[config.mk]
export PLATFORM = asap7
export DESIGN_NAME = spi_regfile_flat
export DESIGN_NICKNAME = d
export VERILOG_FILES = /design/src/rtl/spi_regfile_if.sv /design/src/rtl/spi_regfile.sv /design/src/flat_wrapper.sv
export SDC_FILE = /design/constraint.sdc
export NUM_CORES = 1
export LEC_CHECK = 0
export ABC_CLOCK_PERIOD_IN_PS = 520
export BUFFER_PORTS_ARGS = -buffer_cell BUFx2_ASAP7_75t_R
export CAP_MARGIN = 20
export CORE_MARGIN = 1.5
export CORE_UTILIZATION = 60
export CORNER = BC
export CTS_BUF_LIST = BUFx8_ASAP7_75t_R
export CTS_CLUSTER_DIAMETER = 8
export DETAILED_ROUTE_END_ITERATION = 10
export GPL_TIMING_DRIVEN = 0
export HOLD_SLACK_MARGIN = 2.0
export PLACE_DENSITY = 0.83
export SYNTH_ARGS = -nofsm -noshare
export SYNTH_HDL_FRONTEND = slang
export SYNTH_SLANG_ARGS = --single-unit
[constraint.sdc]
# times in ps, capacitances in fF
create_clock -name clk -period 520 [get_ports clk]
set_input_delay 104 -clock clk [delete_from_list [all_inputs] [get_ports clk]]
set_output_delay 104 -clock clk [all_outputs]
set_load 3 [all_outputs]
[src/rtl/spi_regfile_if.sv]
// SPI pin bundle between an external SPI master and the register file slave.
interface spi_regfile_if;
    logic SCK;
    logic SSEL;
    logic MOSI;
    logic MISO;

    modport master (output SCK, output SSEL, output MOSI, input MISO);
    modport slave  (input SCK, input SSEL, input MOSI, output MISO);
endinterface

[src/rtl/spi_regfile.sv]
// SPI slave register file: fixed-length checksummed frames commit NW write
// registers atomically and return a snapshot of NR read registers; a watchdog
// zeroes the write registers when good frames stop arriving.
//
// state    | meaning
// S_IDLE   | no frame in progress; SCK ignored, MISO held low
// S_ACTIVE | frame in progress since the last detected SSEL fall
module spi_regfile #(
    parameter int NW          = 4,
    parameter int NR          = 4,
    parameter int SAMPLE_FALL = 0,
    parameter int WDT_CYCLES  = 1000000
) (
    input  logic                clk,
    input  logic                rst,
    spi_regfile_if.slave        spi,
    output logic [16*NW-1:0]    wr_regs,
    input  logic [16*NR-1:0]    rd_regs,
    output logic                frame_ok,
    output logic                frame_err,
    output logic                wdt_expired
);

    localparam int NMAX = (NW > NR) ? NW : NR;
    localparam int L    = 2 * NMAX + 1;
    localparam logic [4:0] LAST_IDX  = 5'(L - 1);
    localparam logic [4:0] FRAME_LEN = 5'(L);
    localparam int WDT_W = $clog2(WDT_CYCLES + 1);

    typedef enum logic {S_IDLE, S_ACTIVE} state_t;

    state_t state_q, state_d;

    logic [2:0]          sck_sync, ssel_sync;
    logic                sck_rise, sck_fall, ssel_rise, ssel_fall;
    logic                sample_edge, shift_edge;
    logic                selected, frame_done, miso;

    logic [2:0]          bitcnt;
    logic [4:0]          bytecnt, bytecnt_inc;
    logic [6:0]          rx_shift;
    logic [7:0]          rx_byte, rx_csum, rx_last;
    logic [7:0]          tx_shift;
    logic [16*NR-1:0]    snap;
    logic [16*NW-1:0]    staging;
    logic                frame_good;
    logic [WDT_W-1:0]    wdt_cnt;

    // TX byte idx of a frame built from read-register image s; the last byte
    // is the XOR of all data bytes, which equals the XOR of every reg byte.
    function automatic logic [7:0] tx_byte(input logic [16*NR-1:0] s, input logic [4:0] idx);
        logic [7:0] b;
        logic [7:0] c;
        b = 8'h00;
        c = 8'h00;
        for (int k = 0; k < NR; k++) begin
            c = c ^ s[16*k +: 8] ^ s[16*k+8 +: 8];
            if (idx == 5'(2*k))     b = s[16*k +: 8];
            if (idx == 5'(2*k + 1)) b = s[16*k+8 +: 8];
        end
        if (idx == LAST_IDX) b = c;
        return b;
    endfunction

    // Synchronizers keep sampling through rst so a select already low when
    // rst drops is not mistaken for a fresh falling edge.
    always_ff @(posedge clk) begin
        sck_sync  <= {sck_sync[1:0], spi.SCK};
        ssel_sync <= {ssel_sync[1:0], spi.SSEL};
    end

    assign sck_rise    = sck_sync[1] & ~sck_sync[2];
    assign sck_fall    = ~sck_sync[1] & sck_sync[2];
    assign ssel_rise   = ssel_sync[1] & ~ssel_sync[2];
    assign ssel_fall   = ~ssel_sync[1] & ssel_sync[2];
    assign sample_edge = (SAMPLE_FALL != 0) ? sck_fall : sck_rise;
    assign shift_edge  = (SAMPLE_FALL != 0) ? sck_rise : sck_fall;

    assign rx_byte     = {rx_shift, spi.MOSI};
    assign bytecnt_inc = (bytecnt == 5'd31) ? bytecnt : bytecnt + 5'd1;
    assign frame_good  = (bytecnt == FRAME_LEN) && (bitcnt == 3'd0) && (rx_last == rx_csum);

    // FSM state register.
    always_ff @(posedge clk) begin
        if (rst) state_q <= S_IDLE;
        else     state_q <= state_d;
    end

    // FSM next state: a falling select (re)starts a frame, a rising one ends it.
    always_comb begin
        state_d = state_q;
        case (state_q)
            S_IDLE:   if (ssel_fall) state_d = S_ACTIVE;
            S_ACTIVE: if (ssel_rise) state_d = S_IDLE;
            default:  state_d = S_IDLE;
        endcase
    end

    // FSM outputs.
    always_comb begin
        selected   = (state_q == S_ACTIVE);
        frame_done = selected && ssel_rise;
        miso       = selected ? tx_shift[7] : 1'b0;
    end

    assign spi.MISO = miso;

    // Frame datapath: bit/byte counting, RX staging and checksum, TX shifting.
    always_ff @(posedge clk) begin
        if (rst) begin
            bitcnt   <= '0;
            bytecnt  <= '0;
            rx_shift <= '0;
            rx_csum  <= '0;
            rx_last  <= '0;
            tx_shift <= '0;
            snap     <= '0;
            staging  <= '0;
        end else if (ssel_fall) begin
            bitcnt   <= '0;
            bytecnt  <= '0;
            rx_csum  <= '0;
            snap     <= rd_regs;
            tx_shift <= tx_byte(rd_regs, 5'd0);
        end else if (selected && sample_edge) begin
            rx_shift <= {rx_shift[5:0], spi.MOSI};
            bitcnt   <= bitcnt + 3'd1;
            if (bitcnt == 3'd7) begin
                bytecnt  <= bytecnt_inc;
                tx_shift <= tx_byte(snap, bytecnt_inc);
                if (bytecnt < LAST_IDX) begin
                    rx_csum <= rx_csum ^ rx_byte;
                    for (int k = 0; k < NW; k++) begin
                        if (bytecnt == 5'(2*k))     staging[16*k +: 8]   <= rx_byte;
                        if (bytecnt == 5'(2*k + 1)) staging[16*k+8 +: 8] <= rx_byte;
                    end
                end
                if (bytecnt == LAST_IDX) rx_last <= rx_byte;
            end
        end else if (selected && shift_edge && bitcnt != 3'd0) begin
            tx_shift <= {tx_shift[6:0], 1'b0};
        end
    end

    // Commit, frame status pulses and watchdog; a commit outranks a trip.
    always_ff @(posedge clk) begin
        if (rst) begin
            wr_regs     <= '0;
            frame_ok    <= 1'b0;
            frame_err   <= 1'b0;
            wdt_expired <= 1'b1;
            wdt_cnt     <= '0;
        end else begin
            frame_ok  <= frame_done && frame_good;
            frame_err <= frame_done && !frame_good;
            if (frame_done && frame_good) begin
                wr_regs     <= staging;
                wdt_cnt     <= '0;
                wdt_expired <= 1'b0;
            end else begin
                if (wdt_cnt != WDT_W'(WDT_CYCLES)) wdt_cnt <= wdt_cnt + 1'b1;
                if (wdt_cnt >= WDT_W'(WDT_CYCLES - 1)) begin
                    wdt_expired <= 1'b1;
                    wr_regs     <= '0;
                end
            end
        end
    end

endmodule

[src/flat_wrapper.sv]
// flat-port wrapper written by rule: the top's interface ports become plain ports
module spi_regfile_flat 
#(
    parameter int NW          = 4,
    parameter int NR          = 4,
    parameter int SAMPLE_FALL = 0,
    parameter int WDT_CYCLES  = 1000000
)
  (clk, rst, wr_regs, rd_regs, frame_ok, frame_err, wdt_expired, spi_SCK, spi_SSEL, spi_MOSI, spi_MISO);
  spi_regfile_if spi_i ();
  input  logic clk;
  input  logic rst;
  output logic [16*NW-1:0] wr_regs;
  input  logic [16*NR-1:0] rd_regs;
  output logic frame_ok;
  output logic frame_err;
  output logic wdt_expired;
  input wire logic [$bits(spi_i.SCK)-1:0] spi_SCK;
  input wire logic [$bits(spi_i.SSEL)-1:0] spi_SSEL;
  input wire logic [$bits(spi_i.MOSI)-1:0] spi_MOSI;
  output wire logic [$bits(spi_i.MISO)-1:0] spi_MISO;
  assign spi_i.SCK = spi_SCK;
  assign spi_i.SSEL = spi_SSEL;
  assign spi_i.MOSI = spi_MOSI;
  assign spi_MISO = spi_i.MISO;
  spi_regfile #(.NW(NW), .NR(NR), .SAMPLE_FALL(SAMPLE_FALL), .WDT_CYCLES(WDT_CYCLES)) u_core (.clk(clk), .rst(rst), .spi(spi_i), .wr_regs(wr_regs), .rd_regs(rd_regs), .frame_ok(frame_ok), .frame_err(frame_err), .wdt_expired(wdt_expired));
endmodule
# Yosys cells after proc, flatten, opt, wreduce, memory -nomap -nowiden
# Index checks and enable logic that the tools add are counted.
[totals] regBits=261 in_bits=69 out_inout_bits=68 elab_cells=120
[op_classes] n_eq_ne=22 n_reduce_logical=30 mux=22 order_cmp=2 bitwise_logic=18 addsub=3
[ops] op="2-to-1 mux 64 bit" count=2
[ops] op="2-to-1 mux 8 bit" count=13
[ops] op="XOR 8 bit" count=8
[ops] op="equality test 5 x 3 -> 1 bit, second input constant" count=8
[ops] op="AND reduction 5 bit" count=8
[ops] op="adder 20 x 1 -> 20 bit, second input constant" count=1
[ops] op="equality test 5 x 2 -> 1 bit, second input constant" count=4
[ops] op="greater-or-equal comparator 20 bit, second input constant" count=1
[ops] op="inequality test 20 bit, second input constant" count=1
[ops] op="equality test 5 x 4 -> 1 bit, second input constant" count=3
[ops] op="equality test 5 x 1 -> 1 bit, second input constant" count=2
[ops] op="logical NOT 5 bit" count=2
[ops] op="equality test 8 bit" count=1
[ops] op="logical AND 1 bit" count=8
[ops] op="NOT 1 bit" count=6
[ops] op="AND reduction 2 bit" count=3
[ops] op="nonzero test 3 bit" count=2
[ops] op="adder 5 x 1 -> 5 bit, second input constant" count=1
[ops] op="equality test 5 bit, second input constant" count=1
[ops] op="less-than comparator 5 x 4 -> 1 bit, second input constant" count=1
[ops] op="2-to-1 mux 1 bit" count=5
[ops] op="2-to-1 mux 5 bit" count=1
[ops] op="AND 1 bit" count=4
[ops] op="AND reduction 4 bit" count=1
[ops] op="other kinds (9)" count=10

# Logic depth before layout (Yosys ltp)
# Gate-level depths: netlist of run 1.
[depth] ltp_word=15 mapped_depth=9 mapped_depth_nobuf=6

# Worst setup path after synthesis of run 1
# OpenSTA, ideal clock, no wires.
[synth_timing] path_type="register to register" start="register u_core.wdt_cnt[0]" end="register u_core.wdt_cnt[19]" arrival_ps=234.7 period_less_slack_ps=249.7 t_required_ps=505.1 n_path_buf=1 setup_time_ps=14.9 setup_slack_ps=270.3 stages_incl_launch_ff=8 cell_sequence="DFFHQNx1 OR5x1 OR4x1 BUFx3 OR4x1 OR3x1 XOR2x2 AND2x4"
[synth_via] elab_chain_len=1 word_cells_on_any_way=2 cone_classes="1 x add/sub; 1 x eq/ne"
[synth_lines] item="from (decl)" line="spi_regfile.sv:47" source="logic [WDT_W-1:0] wdt_cnt;"
[synth_lines] item="from (signal assigned)" line="spi_regfile.sv:161" source="if (wdt_cnt != WDT_W'(WDT_CYCLES)) wdt_cnt <= wdt_cnt + 1'b1;"
[synth_lines] item="adder 20 x 1 -> 20 bit or inequality test 20 bit (tied branches)" line="spi_regfile.sv:161"
# Parallel ways exist; a longest one is shown, timed or not.
# A chain may end at the register's enable or synchronous reset.

# Worst setup path in the final report of run 1
[layout_timing] start="register u_core.bytecnt[2]" end="register u_core.wr_regs[47]"
[layout_via] elab_chain_len=5 word_cells_on_any_way=6 cone_classes="1 x eq/ne; 1 x mux; 4 x reduce/logical"
[layout_lines] item="from (decl)" line="spi_regfile.sv:40" source="logic [4:0] bytecnt, bytecnt_inc;"
[layout_lines] item="from (signal assigned)" line="spi_regfile.sv:129" source="bytecnt <= bytecnt_inc;"
[layout_lines] item="equality test 5 x 4 -> 1 bit *" line="spi_regfile.sv:81" source="assign frame_good = (bytecnt == FRAME_LEN) && (bitcnt == 3'd0) && (rx_last == rx_csum);"
[layout_lines] item="logical AND 1 bit * (2 in a row)" line="spi_regfile.sv:81"
[layout_lines] item="logical AND 1 bit *" line="spi_regfile.sv:156" source="if (frame_done && frame_good) begin"
[layout_lines] item="2-to-1 mux 64 bit or nonzero test 2 bit (tied branches)"
[layout_lines] item="to (signal assigned)" line="spi_regfile.sv:157" source="wr_regs <= staging;"
[layout_lines] item="to (decl)" line="spi_regfile.sv:17" source="output logic [16*NW-1:0] wr_regs,"
# Mark *: on every way between the ends. The rest lies on a longest branch, timed or not.

==> results of run 1 <==
[layout by cell type, fill, tap and decap left out]
| master | synthesis | layout |
|---|---|---|
| AND2x2 | 10 | 10 |
| AND2x4 | 1 | 1 |
| AND3x1 | 34 | 34 |
| AND4x1 | 7 | 7 |
| AND5x1 | 4 | 4 |
| AO21x1 | 17 | 17 |
| AO221x1 | 3 | 3 |
| AO31x2 | 1 | 1 |
| AOI21x1 | 5 | 5 |
| AOI221x1 | 5 | 5 |
| AOI22x1 | 1 | 1 |
| BUFx2 | 65 | 200 |
| BUFx3 | 15 | 15 |
| BUFx4f | 8 | 8 |
| BUFx8 | 0 | 33 |
| DFFHQNx1 | 261 | 261 |
| INVx1 | 100 | 112 |
| INVx2 | 0 | 2 |
| INVx4 | 0 | 1 |
| MAJx2 | 1 | 1 |
| NAND2x1 | 160 | 160 |
| NAND3x1 | 4 | 4 |
| NOR2x1 | 13 | 13 |
| OA211x2 | 151 | 151 |
| OA21x2 | 10 | 10 |
| OA222x2 | 3 | 3 |
| OA22x2 | 20 | 20 |
| OA33x2 | 1 | 1 |
| OAI21x1 | 14 | 14 |
| OAI22x1 | 64 | 64 |
| OR2x2 | 16 | 16 |
| OR3x1 | 43 | 43 |
| OR4x1 | 13 | 13 |
| OR5x1 | 6 | 6 |
| XNOR2x2 | 63 | 63 |
| XOR2x2 | 2 | 2 |
[worst max-delay path by stage]
stage / slack [ps] / end / cells past startpoint
floorplan: 270 / u_core.wdt_cnt[19]$_SDFFE_PP0P_ / 7
global placement: 261 / u_core.wdt_cnt[19]$_SDFFE_PP0P_ / 7
detailed placement: 260 / u_core.wdt_cnt[19]$_SDFFE_PP0P_ / 7
CTS: 262 / u_core.wr_regs[46]$_SDFFE_PP0P_ / 8
global route: 253 / u_core.wr_regs[56]$_SDFFE_PP0P_ / 9
finish: 258 / u_core.wr_regs[47]$_SDFFE_PP0P_ / 8
[stage by stage]
stage | cells | utilization | setup slack [ps] | hold slack, ps
4_1_cts | 1424 | 0.686 | 262 | 24.2
6_report | 1424 | 0.686 | 258 | 25.1
5_1_grt | 1424 | 0.686 | 253 | 26.3
3_3_place_gp | 1376 | 0.662 | 261 | 28.2
3_5_place_dp | 1376 | 0.662 | 260 | 28.7
2_1_floorplan | 1121 | - | 270 | 28.2
[power by group through the flow]
stage / clock network, W / logic (W) / registers, W
floorplan: 0 / 0.000126 / 0.000814
finish: 0.000551 / 0.000151 / 0.000795
global placement: 0 / 0.000149 / 0.000818
detailed placement: 0 / 0.000150 / 0.000818
CTS: 0.000552 / 0.000150 / 0.000795
global route: 0.000575 / 0.000156 / 0.000795
[final cells by class]
class,instances,area (um2)
fillers,1323,83.7
flip-flops and latches,261,76.1
multi-input cells,672,75.8
repair buffers,135,9.84
plain buffers,88,6.98
clock buffers,33,5.77
inverters,100,4.37
well taps,120,3.50
clock inverters,15,0.729
[per-layer routing]
metal	part of all wire	vias to the layer above	wire length (um)	GRT usage
M7	0	-	0	0
M6	0	0	0	0
M5	0.030	0	101	0.0205
M4	0.11	116	382	0.0306
M3	0.46	724	1530	0.193
M2	0.39	5912	1320	0.256
M1	-	4233	-	-
[sequential cells by signal, summed over array words and instances (netlist names)]
signal,count
u_core.staging,64
u_core.wr_regs,64
u_core.rx_csum,8
u_core.bytecnt,5
u_core.tx_shift,8
u_core.sck_sync,3
u_core.frame_err,1
u_core.wdt_expired,1
u_core.ssel_sync,3
u_core.snap,64
u_core.wdt_cnt,20
u_core.selected,1
u_core.rx_shift,7
u_core.frame_ok,1
u_core.bitcnt,3
u_core.rx_last,8
[logic make-up after synthesis]
| logic type | after synthesis | synth area share |
|---|---|---|
| AOI/OAI and AO/OA | 295 | 0.227 |
| DFF | 261 | 0.466 |
| adders and majority gates | 1 | 0.000804 |
| xor gates and xnor gates | 65 | 0.0639 |
| and+or+nand+nor | 311 | 0.172 |
| buffers and inverters | 188 | 0.0696 |
==> metrics, run 1 <==
top cell type by total area after synthesis DFFHQNx1; Initial Util 0.612; critical path, cell by cell BUFx2 > NAND2x1 > OR5x1 > OR3x1 > OR3x1 > BUFx3 > BUFx3 > OAI22x1; Netlist Area Pre-Place 163 um2; CTS H-Tree Depth 1; clock network fraction of design power 0.368; Slowest-stage cell, CP DFFHQNx1; relative slew slack 0.795; status finished, final reports clean; vias in the first global route around 10000; most common cell in the netlist DFFHQNx1; Crit. End Element flip-flop; worst-path fanout max 10; fin crit share 0.504; worst clock skew 5.38 ps; routed len/inst between 2 and 2.5 um; Crit Path Class reg2reg; top-area cell type share of the netlist area 0.466; ant diodes 0; fin nets 1355; top-level port count 137; Total Power ~0.0015 W; Slowest Stage Delay on Critical Path 49 ps; vias per inst 7.71; dominant cells by area after synthesis DFFHQNx1 (47%), OA211x2 (11%), NAND2x1 (8.6%); Most used DFF post-synth DFFHQNx1; Syn. warnings 1; CTS resizes 0; RSZ-0062 raised after global routing false; Comb pwr share 0.101; clock buffer depth 3; r2r endpoint u_core.wr_regs[47]$_SDFFE_PP0P_; hold path endpoint u_core.sck_sync[1]$_DFF_P_; IO Port Bufs 135; cts hold-fix bufs 0; cell family with most CP delay simple AND/OR/NAND/NOR gates; DRC viols 0; die area ~380 um2; Post-Place Cell Area 177 um2; minimum clock period 262 ps; hold wc startpoint u_core.sck_sync[0]$_DFF_P_; endpoints failing hold 0; first-pass GRT wire length 5.19 mm; RePlAce Congestion 0.567; Int Pwr 0.00116 W; worst path required time between 500 and 600 ps; Area growth, synth to finish 12.2%; sequential share of the synthesized area 0.466; r2r setup slk 258 ps; Worst-Margin Slew approximately 66 ps; Reg clk slew, reported paths 12 ps; VDD IR-drop max 4.38 mV; DP Wirelength between 2 and 2.5 mm; standard-cell row count 60; layout cell share with drive strength beyond 1 0.413; DR iter-0 viols 346; Seq cells post-synth 261; Post-CTS Setup Repair Bufs 0; via count roughly 11000; post-route ant nets 0; async set-reset flop share out of synthesis 0; Die Wd 19.5 um; first drt pass iteration count 4; Die Ht 19.5 um; Power Density 8170 nW/um2; average cell area after synthesis approximately 0.15 um2; Root Driver BUFx8; Post-Route WL 3.33 mm; TritonCTS Sinks 261; Reg2Reg Depth 8; highest clock rate 3.81 GHz; CORE AREA 267 um2; Global Route Usage Sum 0.102; Reg power frac 0.531; crit path launch u_core.bytecnt[2]$_SDFFE_PP0P_; LEAKAGE 117 nW; TritonCTS clock tree built; post-route cell area 183 um2; setup TNS 0 ps; Hold Path Depth 1; worst skew pair latency 64 ps; largest net degree at the start of global routing 15; syn nets 1190; HP Class reg2reg; Net Sw Frac 0.226; Worst setup SP type flip-flop; buffer and inverter count on the worst path 3; Synth Instances roughly 1100; GRT Residual Overflow 0; top cells by count, synth DFFHQNx1 (261), NAND2x1 (160), OA211x2 (151); max-cap check violation count 0; Net Switching 0.000338 W; library cells used by synthesis 33; Reg-to-Reg Start u_core.bytecnt[2]$_SDFFE_PP0P_; WP data arrival 314 ps; Num CTS Buffers 28; Setup Viol. Count Final 0; Final Max Slew Viols 0
No activity file was read; power rests on OpenSTA's default activity.
==> run 2: changes to the inputs <==
- ABC_CLOCK_PERIOD_IN_PS: 520 -> 250
- clock period: 520 -> 250 ps (I/O delays scaled with it)
==> run 2 against run 1 <==
Net effect:
- count of clock-buffer cells in the layout is the same
- power grew 110%
- non-clock buffer count grew 13
- critical path type unchanged
==> metrics, run 2 (synthesis gave the netlist of run 1 again) <==
status finished, final reports clean (unchanged); commonest non-fill, non-tap cell in the layout DFFHQNx1 (unchanged); Worst setup SP type flip-flop (unchanged); WP data arrival 302 ps (was 314 ps); TritonCTS clock tree built (unchanged); DR WL M3 1.56 mm (was 1.53 mm); Crit. End Element flip-flop (unchanged); TritonCTS Sinks 261 (unchanged); layout cell share with drive strength beyond 1 0.424 (was 0.413); Total Power 0.00312 W (was 0.00150 W); worst path required time 305 ps (was 571 ps); post-route ant nets 0 (unchanged); standard-cell row count 60 (unchanged); Root Driver BUFx8 (unchanged); vias per inst 7.77 (was 7.71); relative slew slack 0.794 (was 0.795); max layer used M5 (unchanged); die area 380 um2 (unchanged); Power Density 16900 nW/um2 (was 8170 nW/um2); clock buffer depth 3 (unchanged); routed length on M4 406 um (was 382 um); most frequent cells in the layout DFFHQNx1 (259), BUFx2 (202), NAND2x1 (160) (was DFFHQNx1 (261), BUFx2 (200), NAND2x1 (160)); Global Route Usage Sum 0.102 (about the same); DR iter-0 viols 373 (was 346); Die Wd 19.5 um (unchanged); worst clock skew 5.17 ps (was 5.38 ps); first-pass GRT wire length 5.21 mm (was 5.19 mm); Initial Util 0.612 (unchanged); CTS H-Tree Depth 1 (unchanged); vias in the first global route 10100 (was 10000); fin crit share 0.989 (was 0.504); VDD IR-drop max 9.03 mV (was 4.38 mV); IO Port Bufs 135 (unchanged); minimum clock period 247 ps (was 262 ps); max-cap check violation count 0 (unchanged); hold slack 6.54 ps (was 25.1 ps); RePlAce Congestion 0.567 (unchanged); endpoints failing hold 0 (unchanged); Setup Viol. Count Final 0 (unchanged); CORE AREA 267 um2 (unchanged); largest net degree at the start of global routing 15 (unchanged); Final Max Slew Viols 0 (unchanged); worst-path fanout max 8 (was 10); Num CTS Buffers 28 (unchanged); RSZ-0062 raised after global routing false (unchanged); post-route cell area 185 um2 (was 183 um2); Die Ht 19.5 um (unchanged); first drt pass iteration count 6 (was 4); final worst slack 2.68 ps (was 258 ps); Worst-Margin Slew 66.1 ps (was 65.7 ps); DP Wirelength 2.48 mm (unchanged); Crit Path Class reg2reg (unchanged); HP Class in2reg (was reg2reg); Util after Layout 0.692 (was 0.686); Reg clk slew, reported paths 12 ps (about the same); routed len/inst 2.34 um (about the same); Top Registers u_core.snap: 64 flops, u_core.staging: 64 flops, u_core.wr_regs: 64 flops (unchanged); Area growth, synth to finish 13.1% (was 12.2%); top-level port count 137 (unchanged); GRT Residual Overflow 0 (unchanged); fin nets 1368 (was 1355); worst skew pair latency 64 ps (about the same); Post-Route WL 3.36 mm (was 3.33 mm); via count 11200 (was 11000); highest clock rate 4.04 GHz (was 3.81 GHz); wl on M2 1.30 mm (was 1.32 mm); Post-Place Cell Area 177 um2 (unchanged); pre-CTS setup slack -10.0 ps (was 260 ps); LEAKAGE 120 nW (was 117 nW); ant diodes 0 (unchanged); DRC viols 0 (unchanged)
[run 2: cell count changes in the layout (fill, tap and decap cells not counted), moves of 3 or more]
cell,change
BUFx6f,+6
BUFx3,+4
INVx1,-3
INVx2,+3
[run 2: repair_timing]
action                                  in CTS  in global routing
setup buffers                                2                  7
pin swaps                                    1                  1
endpoints found under the setup margin      44                 70
endpoints found under the hold margin        2                  0
hold buffers                                 4                  0
gates resized for setup                      9                 13
[run 2: stage by stage]
stage	setup TNS, ps	std cells
2_1_floorplan	0	1121
3_3_place_gp	-106	1376
3_5_place_dp	-230	1376
4_1_cts	-46.8	1430
5_1_grt	0	1437
6_report	0	1437
[run 2: layout make-up]
| type | instances | area [um2] |
|---|---|---|
| tap | 120 | 3.50 |
| inverter | 100 | 4.42 |
| timing repair buffer | 148 | 10.9 |
| sequential | 261 | 76.1 |
| clock buffer | 33 | 5.77 |
| multi-input combinational | 672 | 75.8 |
| clock inverter | 15 | 0.729 |
| fill | 1315 | 82.1 |
| buffer | 88 | 7.39 |
[run 2: worst max-delay path, stage by stage (launching register included)]
cell and delay (ps):
DFFHQNx1 46, OR5x1 43, OR4x1 28, BUFx3 19, OR4x1 36, OR3x1 27, XOR2x2 27, AND2x4 13
[run 2: final timing paths]
check | startpoint | end | slack, ps | cells after the start
worst max-delay path | u_core.wdt_cnt[2]$_SDFFE_PP0P_ | u_core.wdt_cnt[19]$_SDFFE_PP0P_ | 3 | 7
worst min-delay path | rd_regs[39] | u_core.snap[39]$_SDFFE_PP0P_ | 7 | 2
worst max register to register | u_core.wdt_cnt[2]$_SDFFE_PP0P_ | u_core.wdt_cnt[19]$_SDFFE_PP0P_ | 3 | 7
worst min register to register | u_core.sck_sync[0]$_DFF_P_ | u_core.sck_sync[1]$_DFF_P_ | 25 | 1
[run 2: report_power, final]
group | switching (W) | total, W | internal [W]
sequential | 0.0000390 | 0.00165 | 0.00161
combinational | 0.000128 | 0.000317 | 0.000189
clock | 0.000537 | 0.00115 | 0.000608
[run 2: routing by layer]
layer  up-vias  global-route usage
M7           -                   0
M6           0                   0
M5           0              0.0205
M3         764               0.194
M2        6009               0.256
M4         129              0.0306
M1        4259                   -
==> run 3: changes to the inputs <==
- CORE_MARGIN: 1.5 -> unset
- RECOVER_POWER: unset -> 50
- SLEW_MARGIN: unset -> 20
==> run 3 against run 2 <==
Net effect:
- flip-flop and latch count is the same
- wire length shrank 2.6%
- critical endpoint unchanged
- critical path depth is the same
- die area shrank 10%
- count of clock-buffer cells in the layout increased by 1
- highest routed layer unchanged
==> metrics, run 3 (synthesis gave the netlist of run 1 again) <==
status finished, final reports clean (unchanged); IO Port Bufs 135 (unchanged); LEAKAGE 119 nW (was 120 nW); largest net degree at the start of global routing 15 (unchanged); hold wc startpoint rd_regs[38] (was rd_regs[39]); DP Cell Count 1376 (unchanged); die area 342 um2 (was 380 um2); worst-path fanout max 8 (unchanged); DR WL M3 1.53 mm (was 1.56 mm); clock buffer depth 3 (unchanged); DP Wirelength 2.41 mm (was 2.48 mm); top-level port count 137 (unchanged); worst path required time 305 ps (about the same); ant diodes 0 (unchanged); Die Wd 18.5 um (was 19.5 um); RSZ-0062 raised after global routing false (unchanged); Global Route Usage Sum 0.113 (was 0.102); routed length on M4 370 um (was 406 um); worst clock skew 5.15 ps (was 5.17 ps); Crit Path Class reg2reg (unchanged); worst skew pair latency 64 ps (about the same); post-route ant nets 0 (unchanged); Reg-to-Reg Start u_core.wdt_cnt[2]$_SDFFE_PP0P_ (unchanged); relative slew slack 0.796 (was 0.794); via count 10900 (was 11200); TritonCTS clock tree built (unchanged); HP Class in2reg (unchanged); max-cap check violation count 0 (unchanged); WP data arrival 300 ps (was 302 ps); Initial Util 0.614 (was 0.612); Worst setup SP type flip-flop (unchanged); Post-Route WL 3.27 mm (was 3.36 mm); most frequent cells in the layout DFFHQNx1 (260), BUFx2 (198), NAND2x1 (160) (was DFFHQNx1 (259), BUFx2 (202), NAND2x1 (160)); multi-input logic area 75.8 um2 (about the same); # fillers 1325 (was 1315); first-pass GRT wire length 5.09 mm (was 5.21 mm); GRT Residual Overflow 0 (unchanged); Num CTS Buffers 29 (was 28); Crit. End Element flip-flop (unchanged); fin nets 1363 (was 1368); commonest non-fill, non-tap cell in the layout DFFHQNx1 (unchanged); Setup Viol. Count Final 0 (unchanged); Area growth, synth to finish 12.9% (was 13.1%); Die Ht 18.5 um (was 19.5 um); first drt pass iteration count 4 (was 6); vias in the first global route 10000 (was 10100); routed len/inst 2.29 um (was 2.34 um); vias per inst 7.64 (was 7.77); layout cell share with drive strength beyond 1 0.420 (was 0.424); CORE AREA 266 um2 (was 267 um2); Top Registers u_core.snap: 64 flops, u_core.staging: 64 flops, u_core.wr_regs: 64 flops (unchanged); wl on M2 1.28 mm (was 1.30 mm); Reg clk slew, reported paths 12 ps (about the same); DRC viols 0 (unchanged); DR iter-0 viols 390 (was 373); RePlAce Congestion 0.596 (was 0.567); crit path launch u_core.wdt_cnt[2]$_SDFFE_PP0P_ (unchanged); Cell Count, Final, Fillers Out 1431 (was 1437); TritonCTS Sinks 261 (unchanged); Root Driver BUFx8 (unchanged); fin crit share 0.981 (was 0.989); standard-cell row count 60 (unchanged); VDD IR-drop max 12.7 mV (was 9.03 mV); Final Max Slew Viols 0 (unchanged); endpoints failing hold 0 (unchanged); minimum clock period 245 ps (was 247 ps); Power Density 17000 nW/um2 (was 16900 nW/um2); highest clock rate 4.08 GHz (was 4.04 GHz); Worst-Margin Slew 65.4 ps (was 66.1 ps); hold slack 6.27 ps (was 6.54 ps); CTS H-Tree Depth 1 (unchanged); FF+latch area 76.1 um2 (about the same)
## run 3: cell count changes in the layout (fill, tap and decap cells not counted), moves of 2 or more
cell	before	now
BUFx2	202	198
BUFx3	19	17
BUFx4f	9	7
BUFx6f	6	8
## run 3: repair_timing
| action | in CTS | in global routing |
|---|---|---|
| setup endpoints to repair | 49 | 78 |
| setup buffers | 3 | 4 |
| hold buffers | 4 | 0 |
| resized for setup | 10 | 11 |
| endpoints found under the hold margin | 2 | 0 |
| pin swaps | 2 | 0 |
## run 3: where the power goes
| group | total [W] | internal, W | switching [W] |
|---|---|---|---|
| clock network | 0.00116 | 0.000624 | 0.000537 |
| registers | 0.00165 | 0.00162 | 0.0000392 |
| logic | 0.000318 | 0.000190 | 0.000128 |
## run 3: path summary, 6_finish.rpt
| check | cells after the start | to | slack (ps) |
|---|---|---|---|
| setup / recovery | 7 | u_core.wdt_cnt[19]$_SDFFE_PP0P_ | 5 |
| hold / removal | 2 | u_core.snap[38]$_SDFFE_PP0P_ | 6 |
| setup reg to reg | 7 | u_core.wdt_cnt[19]$_SDFFE_PP0P_ | 5 |
| hold reg to reg | 1 | u_core.sck_sync[1]$_DFF_P_ | 28 |
## run 3: cell type report
| cell class | instances | area share |
|---|---|---|
| Timing Repair Buffer | 146 | 0.0586 |
| Tap cell | 120 | 0.0190 |
| Clock buffer | 34 | 0.0323 |
| Inverter | 100 | 0.0240 |
| Buffer | 84 | 0.0385 |
| Clock inverter | 14 | 0.00356 |
| Sequential cell | 261 | 0.413 |
| Multi-Input combinational cell | 672 | 0.411 |
## run 3: critical path, stage by stage (launching register included)
cell,delay (ps)
DFFHQNx1,46
OR5x1,41
OR4x1,27
BUFx3,19
OR4x1,35
OR3x1,27
XOR2x2,27
AND2x4,13
## run 3: routing by layer
layer | GRT usage | vias to the layer above | part of all wire
M1 | - | 4248 | -
M2 | 0.284 | 5869 | 0.39
M3 | 0.218 | 696 | 0.47
M4 | 0.0266 | 116 | 0.11
M5 | 0.0229 | 0 | 0.030
M6 | 0 | 0 | 0
M7 | 0 | - | 0
## run 3: per-stage QoR
| step | setup slack [ps] | setup TNS [ps] | area [um2] | util | total power, W |
|---|---|---|---|---|---|
| final | 4.79 | 0 | 184 | 0.693 | 0.00313 |
| after global routing | 0.0107 | 0 | 184 | 0.693 | 0.00320 |
| after CTS | 0.310 | 0 | 184 | 0.692 | 0.00313 |
| after detailed placement | -10.2 | -188 | 177 | 0.664 | 0.00201 |
| after global placement | -10.4 | -88.3 | 177 | 0.664 | 0.00201 |
| after floorplan | 0.349 | 0 | 163 | - | 0.00196 |
